$ cat src/rtl/panel_keys.sv
// Front-panel conditioner: synchronizes and debounces console keys and switches,
// and turns each key press into one fixed-width pulse behind a one-key interlock.
module panel_keys #(
   parameter int DEBOUNCE_CYCLES = 50000,
   parameter int PULSE_CYCLES    = 4
) (
   input  logic        clk,
   input  logic        rst,
   input  logic [6:0]  raw_keys,
   input  logic [11:0] raw_sr,
   input  logic [2:0]  raw_dfsr,
   input  logic [2:0]  raw_ifsr,
   input  logic        raw_sing_step,
   input  logic        raw_sing_inst,
   output logic        stop,
   output logic        start,
   output logic        load_addr,
   output logic        exam,
   output logic        dep,
   output logic        cont,
   output logic        step,
   output logic [11:0] sr,
   output logic [2:0]  dfsr,
   output logic [2:0]  ifsr,
   output logic        sing_step,
   output logic        sing_inst,
   output logic        key_busy,
   output logic [1:0]  dbg_state
);

   localparam int CW = (DEBOUNCE_CYCLES > 2) ? $clog2(DEBOUNCE_CYCLES) : 1;
   localparam logic [CW-1:0] C_LAST = CW'(DEBOUNCE_CYCLES - 1);
   localparam int PW = $clog2(PULSE_CYCLES + 1);
   localparam logic [PW-1:0] P_LOAD = PW'(PULSE_CYCLES);

   typedef enum logic [1:0] {
      S_IDLE    = 2'd0,
      S_PULSE   = 2'd1,
      S_RELEASE = 2'd2
   } state_t;

   // Synchronizers are left unreset so a key held through reset is still seen
   // as held the moment reset drops.
   logic [6:0]  r_ksync1, r_ksync2;
   logic [19:0] r_ssync1, r_ssync2;
   logic [19:0] w_sw_raw;

   assign w_sw_raw = {raw_sing_inst, raw_sing_step, raw_ifsr, raw_dfsr, raw_sr};

   always_ff @(posedge clk) begin
      r_ksync1 <= raw_keys;
      r_ksync2 <= r_ksync1;
      r_ssync1 <= w_sw_raw;
      r_ssync2 <= r_ssync1;
   end

   logic [6:0]    r_db;
   logic [CW-1:0] r_kcnt [7];

   always_ff @(posedge clk or posedge rst) begin
      if (rst) begin
         r_db <= '0;
         for (int i = 0; i < 7; i++) r_kcnt[i] <= '0;
      end else begin
         for (int i = 0; i < 7; i++) begin
            if (r_ksync2[i] == r_db[i]) begin
               r_kcnt[i] <= '0;
            end else if (r_kcnt[i] == C_LAST) begin
               r_db[i]   <= ~r_db[i];
               r_kcnt[i] <= '0;
            end else begin
               r_kcnt[i] <= r_kcnt[i] + CW'(1);
            end
         end
      end
   end

   // Bank debouncer: a change is the vector differing as it enters the second stage.
   logic [CW-1:0] r_scnt;
   logic [19:0]   r_sw;
   logic          w_sw_change;

   assign w_sw_change = (r_ssync1 != r_ssync2);

   always_ff @(posedge clk or posedge rst) begin
      if (rst) begin
         r_scnt <= '0;
         r_sw   <= '0;
      end else if (w_sw_change) begin
         r_scnt <= '0;
      end else if (r_scnt == C_LAST) begin
         r_sw <= r_ssync2;
      end else begin
         r_scnt <= r_scnt + CW'(1);
      end
   end

   assign {sing_inst, sing_step, ifsr, dfsr, sr} = r_sw;

   state_t        r_state, w_state_nxt;
   logic [PW-1:0] r_pcnt, w_pcnt_nxt;
   logic [6:0]    r_kout, w_kout_nxt;
   logic [6:0]    w_sel;
   logic          r_busy;

   // Highest bit wins: stop is bit 6, step is bit 0.
   always_comb begin
      w_sel = '0;
      for (int i = 0; i < 7; i++) begin
         if (r_db[i]) begin
            w_sel    = '0;
            w_sel[i] = 1'b1;
         end
      end
   end

   always_comb begin
      w_state_nxt = r_state;
      w_pcnt_nxt  = r_pcnt;
      w_kout_nxt  = r_kout;
      case (r_state)
         S_IDLE: begin
            if (|r_db) begin
               w_state_nxt = S_PULSE;
               w_pcnt_nxt  = P_LOAD;
               w_kout_nxt  = w_sel;
            end
         end
         S_PULSE: begin
            if (r_pcnt <= PW'(1)) begin
               w_state_nxt = S_RELEASE;
               w_pcnt_nxt  = '0;
               w_kout_nxt  = '0;
            end else begin
               w_pcnt_nxt = r_pcnt - PW'(1);
            end
         end
         S_RELEASE: begin
            // Also require the synchronized contacts low, so a key held through
            // reset (debounced state cleared) cannot re-arm the interlock.
            if ((r_db == 7'd0) && (r_ksync2 == 7'd0)) w_state_nxt = S_IDLE;
         end
         default: begin
            w_state_nxt = S_RELEASE;
            w_pcnt_nxt  = '0;
            w_kout_nxt  = '0;
         end
      endcase
   end

   always_ff @(posedge clk or posedge rst) begin
      if (rst) begin
         r_state <= S_RELEASE;
         r_pcnt  <= '0;
         r_kout  <= '0;
         r_busy  <= 1'b0;
      end else begin
         r_state <= w_state_nxt;
         r_pcnt  <= w_pcnt_nxt;
         r_kout  <= w_kout_nxt;
         r_busy  <= (w_state_nxt != S_IDLE);
      end
   end

   assign {stop, start, load_addr, exam, dep, cont, step} = r_kout;
   assign key_busy  = r_busy;
   assign dbg_state = r_state;

endmodule

$ cat config.mk
export PLATFORM = asap7
export DESIGN_NAME = panel_keys
export DESIGN_NICKNAME = d
export VERILOG_FILES = /design/src/rtl/panel_keys.sv
export SDC_FILE = /design/constraint.sdc
export NUM_CORES = 1
export LEC_CHECK = 0
export BUFFER_PORTS_ARGS = -buffer_cell BUFx2_ASAP7_75t_R
export CORE_MARGIN = 1
export CORE_UTILIZATION = 50
export CORNER = TC
export DETAILED_ROUTE_END_ITERATION = 12
export GPL_TIMING_DRIVEN = 0
export PLACE_DENSITY = 0.69
export SLEW_MARGIN = 30
export SYNTH_ARGS = -nofsm -noshare
export SYNTH_HDL_FRONTEND = slang
export SYNTH_SLANG_ARGS = --single-unit
export TNS_END_PERCENT = 50
$ cat constraint.sdc
# times in ps, capacitances in fF
create_clock -name clk -period 1570 [get_ports clk]
set_clock_uncertainty 20 [all_clocks]
set_input_delay 471 -clock clk [delete_from_list [all_inputs] [get_ports clk]]
set_output_delay 471 -clock clk [all_outputs]
set_load 10 [all_outputs]
### Word level (Yosys, flattened, before mapping)

Index checks and enable logic that the tools add are counted.

| cells by class | value |
|---|---|
| $add $sub $neg | 9 |
| multiply operators | 0 |
| div/mod/pow operators | 0 |
| $lt $le $gt $ge | 1 |
| eq/ne operators | 21 |
| shift-type cells | 0 |
| mux-type cells | 33 |
| bitwise gates (word level) | 16 |
| reduce and logical (&&, ||, !) cells | 16 |

Operators with widths:

| cell | number |
|---|---|
| 16-bit 2-to-1 mux | 16 |
| 16-bit by 1-bit adder with 16-bit output, second input constant | 8 |
| 16-bit == test, second input constant | 8 |
| 7-bit 2-to-1 mux | 8 |
| 7-bit one-hot mux with 3 select lines | 1 |
| 20-bit inequality test | 1 |
| 2-bit AND reduction | 9 |
| 1-bit inverter | 16 |
| 7-bit zero test | 2 |
| 3-bit one-hot mux with 3 select lines | 1 |
| 1-bit == test | 7 |
| 7-bit OR reduction | 1 |
| 2-bit 2-to-1 mux | 3 |
| 3-bit 2-to-1 mux | 2 |
| 2-bit inequality test, second input constant | 3 |
| 2-bit one-hot mux with 3 select lines | 1 |
| 3-bit by 1-bit less-or-equal comparator with 1-bit output, second input constant | 1 |
| 3-bit AND reduction | 1 |
| 3-bit by 1-bit subtractor with 3-bit output, second input constant | 1 |
| 2-bit by 1-bit == test with 1-bit output, second input constant | 1 |
| 2-bit == test, second input constant | 1 |
| 2-bit zero test | 1 |
| 2-bit nonzero test | 1 |
| 1-bit logical AND | 1 |
| 1-bit 2-to-1 mux | 1 |

| storage, ports and cells | value |
|---|---|
| register bits after elaboration | 222 |
| latch bits | 0 |
| memory bits (writable) | 0 |
| ROM bits | 0 |
| bits of input ports | 29 |
| output and inout bits | 30 |
| logic and storage cells | 120 |
| memories kept | 0 |

### Longest topological paths before layout

Gate-level depths: netlist of the first run.

| depth | value |
|---|---|
| depth in word-level cells | 9 |
| depth in mapped cells | 7 |
| depth with buffers taken out | 5 |

### Worst setup path after synthesis of the first run

Ideal clock, no wire load.

| timing | value |
|---|---|
| kind | flip-flop to output port |
| start point | register r_state[0], in the netlist dbg_state[0] |
| end point | output port dbg_state[0] |
| arrival time | 134.0 ps |
| required time | 1079.0 ps |
| slack | 945.0 ps |
| cell stages (with the launch flop) | 3 |
| cells stage by stage | DFFASRHQNx1 > BUFx2 > INVx1 |

RTL lines:

| item | RTL line | source |
|---|---|---|
| start, declared | 100 | `state_t r_state, w_state_nxt;` |
| start signal, assigned | 158 | `r_state <= w_state_nxt;` |
| end, declared | 28 | `output logic [1:0] dbg_state` |

No word-level cell between the ends.

### Worst setup path after layout of the first run

| timing | value |
|---|---|
| start point | register r_state[0], in the netlist dbg_state[0] |
| end point | output port dbg_state[0] |

No word-level cell between the ends.

==> results of run 1 <==
## critical path, stage by stage, from the launching register on
cell,delay (ps)
DFFASRHQNx1,55
BUFx2,32
INVx1,19
BUFx2,41
## per-layer routing
layer	share of wire [%]	GRT usage, %	up-vias
M1	-	-	3359
M2	40	18.1	4813
M3	50	15.7	329
M4	7.4	2.23	56
M5	2.8	1.52	0
M6	0	0	0
M7	0	0	-
## logic make-up (layout without fill, tap and decap cells)
logic type | after synthesis | after routing | synth area share, %
buffers and inverters | 155 | 267 | 5.41
AOI/OAI and AO/OA | 80 | 80 | 6.15
and+or+nand+nor | 395 | 395 | 25.8
other | 1 | 168 | 0.0311
xor gates and xnor gates | 53 | 53 | 6.07
DFF | 222 | 222 | 56.5
## final cells by class
class / count / share of cell area [%]
inverter: 130 / 3.48
timing repair buffer: 62 / 3.49
multi-input combinational: 528 / 32.4
sequential: 222 / 48.2
buffer: 25 / 1.16
tie: 168 / 4.46
clock inverter: 4 / 0.159
tap: 122 / 2.16
clock buffer: 46 / 4.41
## state kept, by name (all words and copies together), names as in the netlist, 3 cells and up
signal    count
r_pcnt        3
r_kcnt      112
r_ksync1      7
r_db          7
r_ssync1     20
r_sw         20
r_ksync2      7
r_scnt       16
r_kout        7
r_ssync2     20
## report_power, final
part | internal [mW] | switching [mW]
sequential | 0.113 | 0.00336
clock | 0.0883 | 0.0599
combinational | 0.00728 | 0.00922
total | 0.208 | 0.0725
## placed cells by master (no fill, tap or decap), types with 6 or more instances in the layout
master	instances
AND2x2	36
AND3x1	97
AND4x1	25
AO21x1	8
BUFx2	88
BUFx8	26
DFFASRHQNx1	168
DFFHQNx1	54
INVx1	130
NAND2x1	78
NOR2x1	18
OA21x2	33
OAI21x1	24
OR2x2	29
OR3x1	47
OR4x1	47
OR5x1	13
TIEHIx1	168
XNOR2x2	6
XOR2x2	45
## through the flow
stage	power (mW)	util, %	hold WS, ps
final	0.281	59.9	21.9
after global routing	0.289	59.9	23.8
after CTS	0.283	59.9	22.3
after detailed placement	0.136	57.2	24.2
after global placement	0.134	56.6	23.1
after floorplan	0.132	-	22.4
## worst paths after layout
path                         startpoint           end  slack (ps)
hold reg to reg             r_ksync1[3]   r_ksync2[3]          22
min in group asynchronous           rst      r_sw[13]         365
setup / recovery           dbg_state[0]  dbg_state[0]         831
max in group asynchronous           rst  dbg_state[1]        1031
hold / removal              r_ksync1[3]   r_ksync2[3]          22
setup reg to reg              r_scnt[1]    r_scnt[15]        1209
==> summary.md, run 1 <==
| Metric | Value |
|---|---|
| Status | `finished clean` |
| Chip width | `approximately 19 um` |
| Synth-to-Final Area Change | `17.2%` |
| Area of the multi-input gates | `approximately 53 um^2` |
| NumNets Final | `1,193` |
| # IOs | `59` |
| Gr ovfl total | `0` |
| Final ANT Viol Nets | `0` |
| First-pass DRT Iterations | `3` |
| TritonCTS Buffers | `27` |
| Setup_tns | `0 ps` |
| Synth top area share | `between 40% and 50%` |
| Setup ws final | `roughly 830 ps` |
| Non-filler instance count after layout | `around 1,300` |
| Clock Tree Root | `BUFx4` |
| Top cells by area, synth | `DFFASRHQNx1 (45%), DFFHQNx1 (11%), AND3x1 (6.0%), XOR2x2 (5.1%), NAND2x1 (4.9%)` |
| Share of cells above drive strength 1 | `approximately 25%` |
| GRT Resource Usage Total | `7.64%` |
| Max Slew Vio Count | `0` |
| Cells after Synth | `906` |
| # hold bufs at CTS | `0` |
| Final WL | `2.17 mm` |
| Initial Utilization | `about half` |
| Detailed placement HPWL | `1.52 mm` |
| Synth Flop Type | `DFFASRHQNx1` |
| Seq/Total Area, Yosys | `a little under three fifths` |
| RSZ-0062 raised after global routing | `false` |
| Worst slack at placement | `~940 ps` |
| Fill cells | `approximately 1,400` |
| Worst-skew pair later-pin latency | `slightly below 100 ps` |
| Post-Syn Area | `140 um^2` |
| Placed Instance Area | `roughly 160 um^2` |
| Largest net degree at the start of global routing | `44` |
| Average size of a mapped cell | `around 0.16 um^2` |
| Yosys cell types | `30` |
| Initial drt markers | `around 310` |
| Chip Height | `between 15 and 20 um` |
| Critical path class | `flop to output port` |
| Wire length on M4 | `160 um` |
| Worst setup EP type | `output port` |
| CTS max path bufs | `3` |
| Global placement routability congestion | `0.533` |
| H-Tree Depth | `1` |
| Setup Buffers After CTS | `0` |
| Async S/R FF share, synth | `75.7%` |
| Reg2Reg Depth | `6` |
| Wire length of the first global-routing pass | `3.65 mm` |
| CP arrival | `roughly 250 ps` |
| Minimum clock period | `about 740 ps` |
| Lkg Pwr | `~120 nW` |
| M3 Wirelength | `1.09 mm` |
| Residual DRC | `0` |
| Worst Tran Pin Value | `85.4 ps` |
| Flop and latch count out of synthesis | `around 220` |
| Cell area after layout | `about 160 um^2` |
| Cts repair resizes | `0` |
| M2 WL | `slightly below 900 um` |
| Worst Path Required | `between 1000 and 1500 ps` |
| Clock sinks | `~220` |
| Clk slew on worst S/H paths | `about 16 ps` |
| Ant diodes | `0` |
| Hold Vio Cnt, Final | `0` |
| VDD IR-drop max | `between 0.001 and 0.0015 V` |
| Port Buffers | `between 50 and 60` |
| Count leader, synth | `DFFASRHQNx1` |
| Max Cap Viol | `0` |
| Reg area | `79.4 um^2` |
| Core region area | `between 200 and 300 um^2` |
| Syn. warnings | `1` |
| Cell count after placement | `1,257` |
| Vias in the first global route | `around 8,000` |
| Relative slew slack | `roughly 73%` |
| DIE AREA | `around 350 um^2` |
| Post-synth top cells | `DFFASRHQNx1 (168), INVx1 (130), AND3x1 (97), NAND2x1 (78), DFFHQNx1 (54)` |
| Wire length per cell | `1.66 um` |
| Row Count | `61` |
| Setup-failing EPs final | `0` |
| PwrDens | `~1700 nW/um^2` |
| Vias | `about 8,600` |
| Maximum clock rate | `1350 MHz` |
| Final period utilization | `roughly 47%` |
| Hold Crit Depth | `1` |
| Routed vias/inst | `6.55` |
| Synth area leader | `DFFASRHQNx1` |
| Critical Path Start Type | `flop` |
| Hold WC Path Type | `flop to flop` |
| Worst-path fanout max | `10` |
| CTS tree | `built` |
(Power assumes the default switching activity.)
==> run 2: changes to the inputs <==
==> constraint.sdc (replaced) <==
# times in ps, capacitances in fF
create_clock -name clk -period 695 [get_ports clk]
set_clock_uncertainty 20 [all_clocks]
set_input_delay 208.5 -clock clk [delete_from_list [all_inputs] [get_ports clk]]
set_output_delay 208.5 -clock clk [all_outputs]
set_load 10 [all_outputs]
==> summary.md, run 2 (synthesis gave the netlist of run 1 again) <==
| Metric | Value |
|---|---|
| Global placement routability congestion | `0.532 (-0.17%)` |
| Hold WC Path Type | `flop to flop` |
| Worst-path fanout max | `10 (unchanged)` |
| RSZ-0062 raised after global routing | `false` |
| Cts repair resizes | `0 (unchanged)` |
| Fill cells | `1,441 (+2.6%)` |
| Lkg Pwr | `119 nW (-0.91%)` |
| Wire length per cell | `1.65 um (-0.91%)` |
| Critical path class | `flop to output port` |
| Non-filler instance count after layout | `1,305 (-0.15%)` |
| Gr ovfl total | `0 (unchanged)` |
| GRT Resource Usage Total | `7.57% (-0.070 points)` |
| CP arrival | `250 ps (+2 ps)` |
| Max Slew Vio Count | `0 (unchanged)` |
| Cell count after placement | `1,255 (-0.16%)` |
| Hold Vio Cnt, Final | `0 (unchanged)` |
| Port Buffers | `58 (unchanged)` |
| Final WL | `2.15 mm (-1.1%)` |
| Commonest non-fill, non-tap cells in the layout | `DFFASRHQNx1 (168), TIEHIx1 (168), INVx1 (129)` |
| Detailed placement HPWL | `1.50 mm (-0.69%)` |
| Largest net degree at the start of global routing | `78 (+77%)` |
| Final period utilization | `68.8%` |
| Wire length on M4 | `167 um (+4.4%)` |
| Relative slew slack | `70.9% (-2.5 points)` |
| DIE AREA | `352 um^2 (unchanged)` |
| Vias in the first global route | `8,079 (+0.42%)` |
| NumNets Final | `1,191 (-0.17%)` |
| M3 Wirelength | `1.04 mm (-4.1%)` |
| Worst Path Required | `467 ps (-612 ps)` |
| Max reg flops | `112 (unchanged)` |
| Share of cells above drive strength 1 | `24.6% (-0.043 points)` |
| Row Count | `61 (unchanged)` |
| Residual DRC | `0 (unchanged)` |
| Reg area | `79.4 um^2 (unchanged)` |
| Clk slew on worst S/H paths | `16 ps (about the same)` |
| Setup_tns | `0 ps (unchanged)` |
| H-Tree Depth | `1 (unchanged)` |
| First-pass DRT Iterations | `2 (-1)` |
| Worst-skew pair later-pin latency | `101 ps (+2 ps)` |
| Routed vias/inst | `6.56 (+0.16%)` |
| Wire length of the first global-routing pass | `3.64 mm (-0.16%)` |
| Setup Buffers After CTS | `0 (unchanged)` |
| Core region area | `275 um^2 (unchanged)` |
| Total power | `0.629 mW (+120%)` |
| CTS max path bufs | `3 (unchanged)` |
| Chip width | `18.8 um (unchanged)` |
| Final ANT Viol Nets | `0 (unchanged)` |
| Status | `finished clean` |
| Clock Tree Root | `BUFx4` |
| PwrDens | `3840 nW/um^2 (+120%)` |
| VDD IR-drop max | `0.00262 V (+130%)` |
| # IOs | `59 (unchanged)` |
| Chip Height | `18.8 um (unchanged)` |
| Synth-to-Final Area Change | `16.8%` |
| Max Cap Viol | `0 (unchanged)` |
| Ant diodes | `0 (unchanged)` |
| Minimum clock period | `approximately 480 ps` |
| CTS tree | `built` |
| Initial drt markers | `157 (-50%)` |
| Worst setup EP type | `output port` |
| Worst Tran Pin Value | `93.2 ps (+7.88 ps)` |
| # hold bufs at CTS | `0 (unchanged)` |
| M2 WL | `884 um (+2.2%)` |
| TritonCTS Buffers | `27 (unchanged)` |
| Setup-failing EPs final | `0 (unchanged)` |
| Area of the multi-input gates | `53.4 um^2 (unchanged)` |
| Clock sinks | `222 (unchanged)` |
| Most flop-heavy register | `r_kcnt` |
| Critical Path Start Type | `flop` |
| Initial Utilization | `51.1% (unchanged)` |
| Maximum clock rate | `approximately 2100 MHz` |
| Vias | `8,558 (+0.012%)` |
[run 2: cell types whose count changed in the layout (fill, tap and decap cells not counted)]
cell and change:
INVx4 -1, INVx3 -3, BUFx24 -1, BUFx8 -1, INVx1 -1, BUFx16f -2, INVx8 +1, INVx6 +1
BUFx2 -3, BUFx4f +8
[run 2: layout make-up]
class / instances / area share (%)
multi-input cells: 528 / 32.6
repair buffers: 60 / 3.11
tie cells: 168 / 4.48
flip-flops and latches: 222 / 48.4
well taps: 122 / 2.17
plain buffers: 25 / 1.16
inverters: 130 / 3.53
clock buffers: 49 / 4.49
clock inverters: 1 / 0.0711
[run 2: path summary, 6_finish.rpt]
check	startpoint	endpoint	slack (ps)	depth (start not counted)
max	dbg_state[0]	dbg_state[0]	217	3
min	r_ksync1[0]	r_ksync2[0]	19	1
max reg2reg	r_scnt[1]	r_scnt[15]	338	6
min reg2reg	r_ksync1[0]	r_ksync2[0]	19	1
max in group asynchronous	rst	r_kcnt[69]	409	4
min in group asynchronous	rst	r_sw[13]	99	2
[run 2: critical path, cell delays in order, from the launching register on]
cell and delay [ps]:
DFFASRHQNx1 55, BUFx2 33, INVx1 20, BUFx2 41
[run 2: metrics by stage]
stage / utilization (%) / setup slack (ps) / hold slack [ps] / cell area (um^2)
final: 59.7 / 217 / 18.7 / 164
after global routing: 59.7 / 201 / 20.9 / 164
after CTS: 59.7 / 213 / 19.3 / 164
after detailed placement: 57.0 / 322 / 23.2 / 157
after global placement: 56.6 / 27.4 / 22.9 / 156
after floorplan: - / 146 / 22.4 / 148
[run 2: where the power goes]
part | switching (mW) | total, mW | internal [mW]
Sequential | 0.00753 | 0.263 | 0.255
Clock | 0.134 | 0.330 | 0.196
Combinational | 0.0208 | 0.0363 | 0.0155
Total | 0.162 | 0.629 | 0.467
[run 2: routing by layer]
metal / up-vias / part of all wire, % / GRT usage [%]
M1: 3354 / - / -
M2: 4841 / 41 / 18.3
M3: 308 / 48 / 15.3
M4: 55 / 7.8 / 2.16
M5: 0 / 2.6 / 1.59
M6: 0 / 0 / 0
M7: - / 0 / 0
==> run 3: changes to the inputs <==
--- a/config.mk
+++ b/config.mk
@@ -5,6 +5,7 @@
 export SDC_FILE = /design/constraint.sdc
 export NUM_CORES = 1
 export LEC_CHECK = 0
+export ABC_AREA = 1
 export BUFFER_PORTS_ARGS = -buffer_cell BUFx2_ASAP7_75t_R
 export CORE_MARGIN = 1
 export CORE_UTILIZATION = 50
==> constraint.sdc (replaced) <==
# times in ps, capacitances in fF
create_clock -name clk -period 480 [get_ports clk]
set_clock_uncertainty 20 [all_clocks]
set_input_delay 144 -clock clk [delete_from_list [all_inputs] [get_ports clk]]
set_output_delay 144 -clock clk [all_outputs]
set_load 10 [all_outputs]
==> summary.md, run 3 <==
| Metric | Value |
|---|---|
| DIE AREA | `394 um^2 (+12%)` |
| GRT Resource Usage Total | `7.76% (+0.19 points)` |
| Share of cells above drive strength 1 | `19.4% (-5.2 points)` |
| Largest delay share family, worst path | `buffers and inverters` |
| Lkg Pwr | `129 nW (+8.7%)` |
| Clock sinks | `222 (unchanged)` |
| H-Tree Depth | `1 (unchanged)` |
| Slowest CP cell | `DFFASRHQNx1` |
| Ant diodes | `0 (unchanged)` |
| CP cell instances | `INVx1 -> BUFx2` |
| Cts repair resizes | `0 (unchanged)` |
| Simple-Gate Fraction of Synth Area | `29.5% (+3.7 points)` |
| Complex-gate fraction of the synthesized area | `8.91% (+2.8 points)` |
| Synth area leader | `DFFASRHQNx1` |
| Row Count | `65 (+6.6%)` |
| FF-to-FF Start | `r_kcnt[32]` |
| Cells after Synth | `1,092 (+21%)` |
| Hold Vio Cnt, Final | `0 (unchanged)` |
| Comb power frac | `7.1% (+1.3 points)` |
| Worst-path fanout max | `4 (-6)` |
| CTS tree | `built` |
| Worst hold start | `r_ksync1[4]` |
| Setup-failing EPs final | `0 (unchanged)` |
| Detailed placement HPWL | `1.81 mm (+21%)` |
| Reg2Reg Depth | `9 (+3)` |
| CTS max path bufs | `3 (unchanged)` |
| RSZ-0062 raised after global routing | `false` |
| Max Slew Vio Count | `0 (unchanged)` |
| Synth Flop Type | `DFFASRHQNx1` |
| Reg2reg setup slack | `165 ps (-173 ps)` |
| CP peak stage delay | `74 ps (+20 ps)` |
| Total power | `0.911 mW (+45%)` |
| Post-synthesis adder-cell area fraction | `0% (unchanged)` |
| Clock power share | `51.4% (-1.1 points)` |
| Global placement routability congestion | `0.533 (+0.11%)` |
| Worst Path Required | `316 ps (-151 ps)` |
| Initial Utilization | `51.0% (-0.13 points)` |
| Reg-to-reg endpoint | `r_kcnt[44]` |
| Final period utilization | `slightly below 90%` |
| Vias in the first global route | `8,980 (+11%)` |
| Largest net degree at the start of global routing | `51 (-35%)` |
| Critical path class | `flop to output port` |
| Chip width | `19.9 um (+5.8%)` |
| First-pass DRT Iterations | `4 (+2)` |
| Worst setup EP type | `output port` |
| TritonCTS Buffers | `28 (+3.7%)` |
| Setup_tns | `0 ps (unchanged)` |
| Vias | `9,420 (+10%)` |
| Hold WC Path Type | `flop to flop` |
| NetSw | `0.247 mW (+52%)` |
| Most flop-heavy register | `r_kcnt` |
| Status | `finished clean` |
| Average size of a mapped cell | `0.146 um^2 (-5.8%)` |
| Net Sw Frac | `27.1% (+1.3 points)` |
| Main combinational cell family by area after synthesis | `simple AND/OR/NAND/NOR gates` |
| NumNets Final | `1,379 (+16%)` |
| Worst-skew pair later-pin latency | `101 ps (about the same)` |
| # IOs | `59 (unchanged)` |
| Critical Path Start Type | `flop` |
| Seq/Total Area, Yosys | `49.8% (-6.7 points)` |
| Worst Path Buf+Inv | `2 (-1)` |
| Post-Syn Area | `159 um^2 (+14%)` |
| Flop and latch count out of synthesis | `222 (unchanged)` |
| Setup Buffers After CTS | `0 (unchanged)` |
| Relative slew slack | `73.4% (+2.6 points)` |
| Count leader, synth | `INVx1` |
| Port Buffers | `58 (unchanged)` |
| # hold bufs at CTS | `0 (unchanged)` |
| Final WL | `2.43 mm (+13%)` |
| Hold path endpoint | `r_ksync2[4]` |
| Final hold slack | `18.4 ps (-0.285 ps)` |
| Maximum clock rate | `around 2400 MHz` |
| Top cells by area, synth | `DFFASRHQNx1 (40%), DFFHQNx1 (9.9%), NAND2x1 (6.4%), NOR2x1 (6.1%), INVx1 (5.5%)` |
| Commonest non-fill, non-tap cell in the layout | `INVx1` |
| Residual DRC | `0 (unchanged)` |
| PwrDens | `4960 nW/um^2 (+29%)` |
| Core region area | `313 um^2 (+14%)` |
| Synth top area share | `39.9% (-5.4 points)` |
| Worst Tran Pin Value | `85.1 ps (-8.20 ps)` |
| Clk slew on worst S/H paths | `15 ps (about the same)` |
| Max Cap Viol | `0 (unchanged)` |
| Xor and xnor area share after synthesis | `5.25% (-0.82 points)` |
| Minimum clock period | `418 ps` |
| Yosys cell types | `36 (+20%)` |
| Hold Crit Depth | `1 (unchanged)` |
| CP arrival | `254 ps (+4 ps)` |
| Post-synth top cells | `INVx1 (200), DFFASRHQNx1 (168), NAND2x1 (116), NOR2x1 (112), AND3x1 (77)` |
| Wire length on M4 | `165 um (-1.2%)` |
| Commonest non-fill, non-tap cells in the layout | `INVx1 (199), DFFASRHQNx1 (168), TIEHIx1 (168)` |
| Syn. warnings | `1 (unchanged)` |
| Gr ovfl total | `0 (unchanged)` |
| M2 WL | `999 um (+13%)` |
| Internal | `0.664 mW (+42%)` |
| Routed vias/inst | `6.27 (-4.4%)` |
| VDD IR-drop max | `0.00187 V (-29%)` |
| Wire length per cell | `1.62 um (-1.8%)` |
| Final ANT Viol Nets | `0 (unchanged)` |
| Wire length of the first global-routing pass | `4.13 mm (+14%)` |
| Max reg flops | `112 (unchanged)` |
| M3 Wirelength | `1.18 mm (+14%)` |
| Clock Tree Root | `BUFx4` |
| Chip Height | `19.9 um (+5.8%)` |
| Sequential fraction of design power | `41.5% (-0.2 points)` |
| Synth-to-Final Area Change | `15.1%` |
| Initial drt markers | `233 (+48%)` |
| Async S/R FF share, synth | `75.7% (unchanged)` |
-- run 3: changes by cell type in the layout (fill, tap and decap cells not counted), moves of 26 or more --
cell | previous run | this run
INVx1 | 129 | 199
AOI21x1 | 3 | 32
NAND2x1 | 78 | 116
NAND3x1 | 1 | 32
OR4x1 | 47 | 21
OAI21x1 | 24 | 50
NOR2x1 | 18 | 112
-- run 3: worst max path at each step --
stage	slack, ps	to	cells past startpoint	from
after floorplan	101	dbg_state[1]	1	rst
after global placement	14	dbg_state[1]	2	rst
after detailed placement	165	dbg_state[1]	2	dbg_state[1]
after CTS	58	dbg_state[1]	2	dbg_state[1]
after global routing	48	dbg_state[1]	2	dbg_state[1]
final	62	dbg_state[1]	2	dbg_state[1]
-- run 3: power groups by stage --
stage          Sequential [mW]  Combinational, mW  Clock, mW
3_3_place_gp             0.388             0.0605          0
2_1_floorplan            0.386             0.0518          0
3_5_place_dp             0.388             0.0648          0
5_1_grt                  0.379             0.0692      0.496
6_report                 0.378             0.0647      0.468
4_1_cts                  0.378             0.0649      0.476
-- run 3: cell type report --
class / count / area [um^2]
Buffer: 9 / 1.24
Clock buffer: 48 / 7.03
Clock inverter: 4 / 0.292
Fill cell: 1639 / 129
Inverter: 205 / 9.17
Multi-Input combinational cell: 655 / 69.7
Sequential cell: 222 / 79.4
Tap cell: 130 / 3.79
Tie cell: 168 / 7.35
Timing Repair Buffer: 61 / 5.54
-- run 3: logic make-up after synthesis --
family,after synthesis
simple gates,476
xor+xnor,52
other cells,1
compound gates,127
buf+inv,214
flops,222
-- run 3: layer usage --
metal	GRT usage [%]	part of all wire, %	vias to the layer above
M1	-	-	3774
M2	18.8	41	5245
M3	15.7	49	319
M4	1.83	6.8	82
M5	1.75	3.3	0
M6	0	0	0
M7	0	0	-
-- run 3: metrics by stage --
| stage | setup slack (ps) | instances | util [%] | instance area, um^2 |
|---|---|---|---|---|
| final | 61.9 | 1502 | 58.7 | 184 |
| after detailed placement | 165 | 1450 | 56.3 | 176 |
| after global routing | 47.7 | 1502 | 58.7 | 184 |
| after floorplan | 101 | 1259 | - | 167 |
| after CTS | 57.5 | 1502 | 58.7 | 184 |
| after global placement | 14.2 | 1447 | 55.9 | 175 |
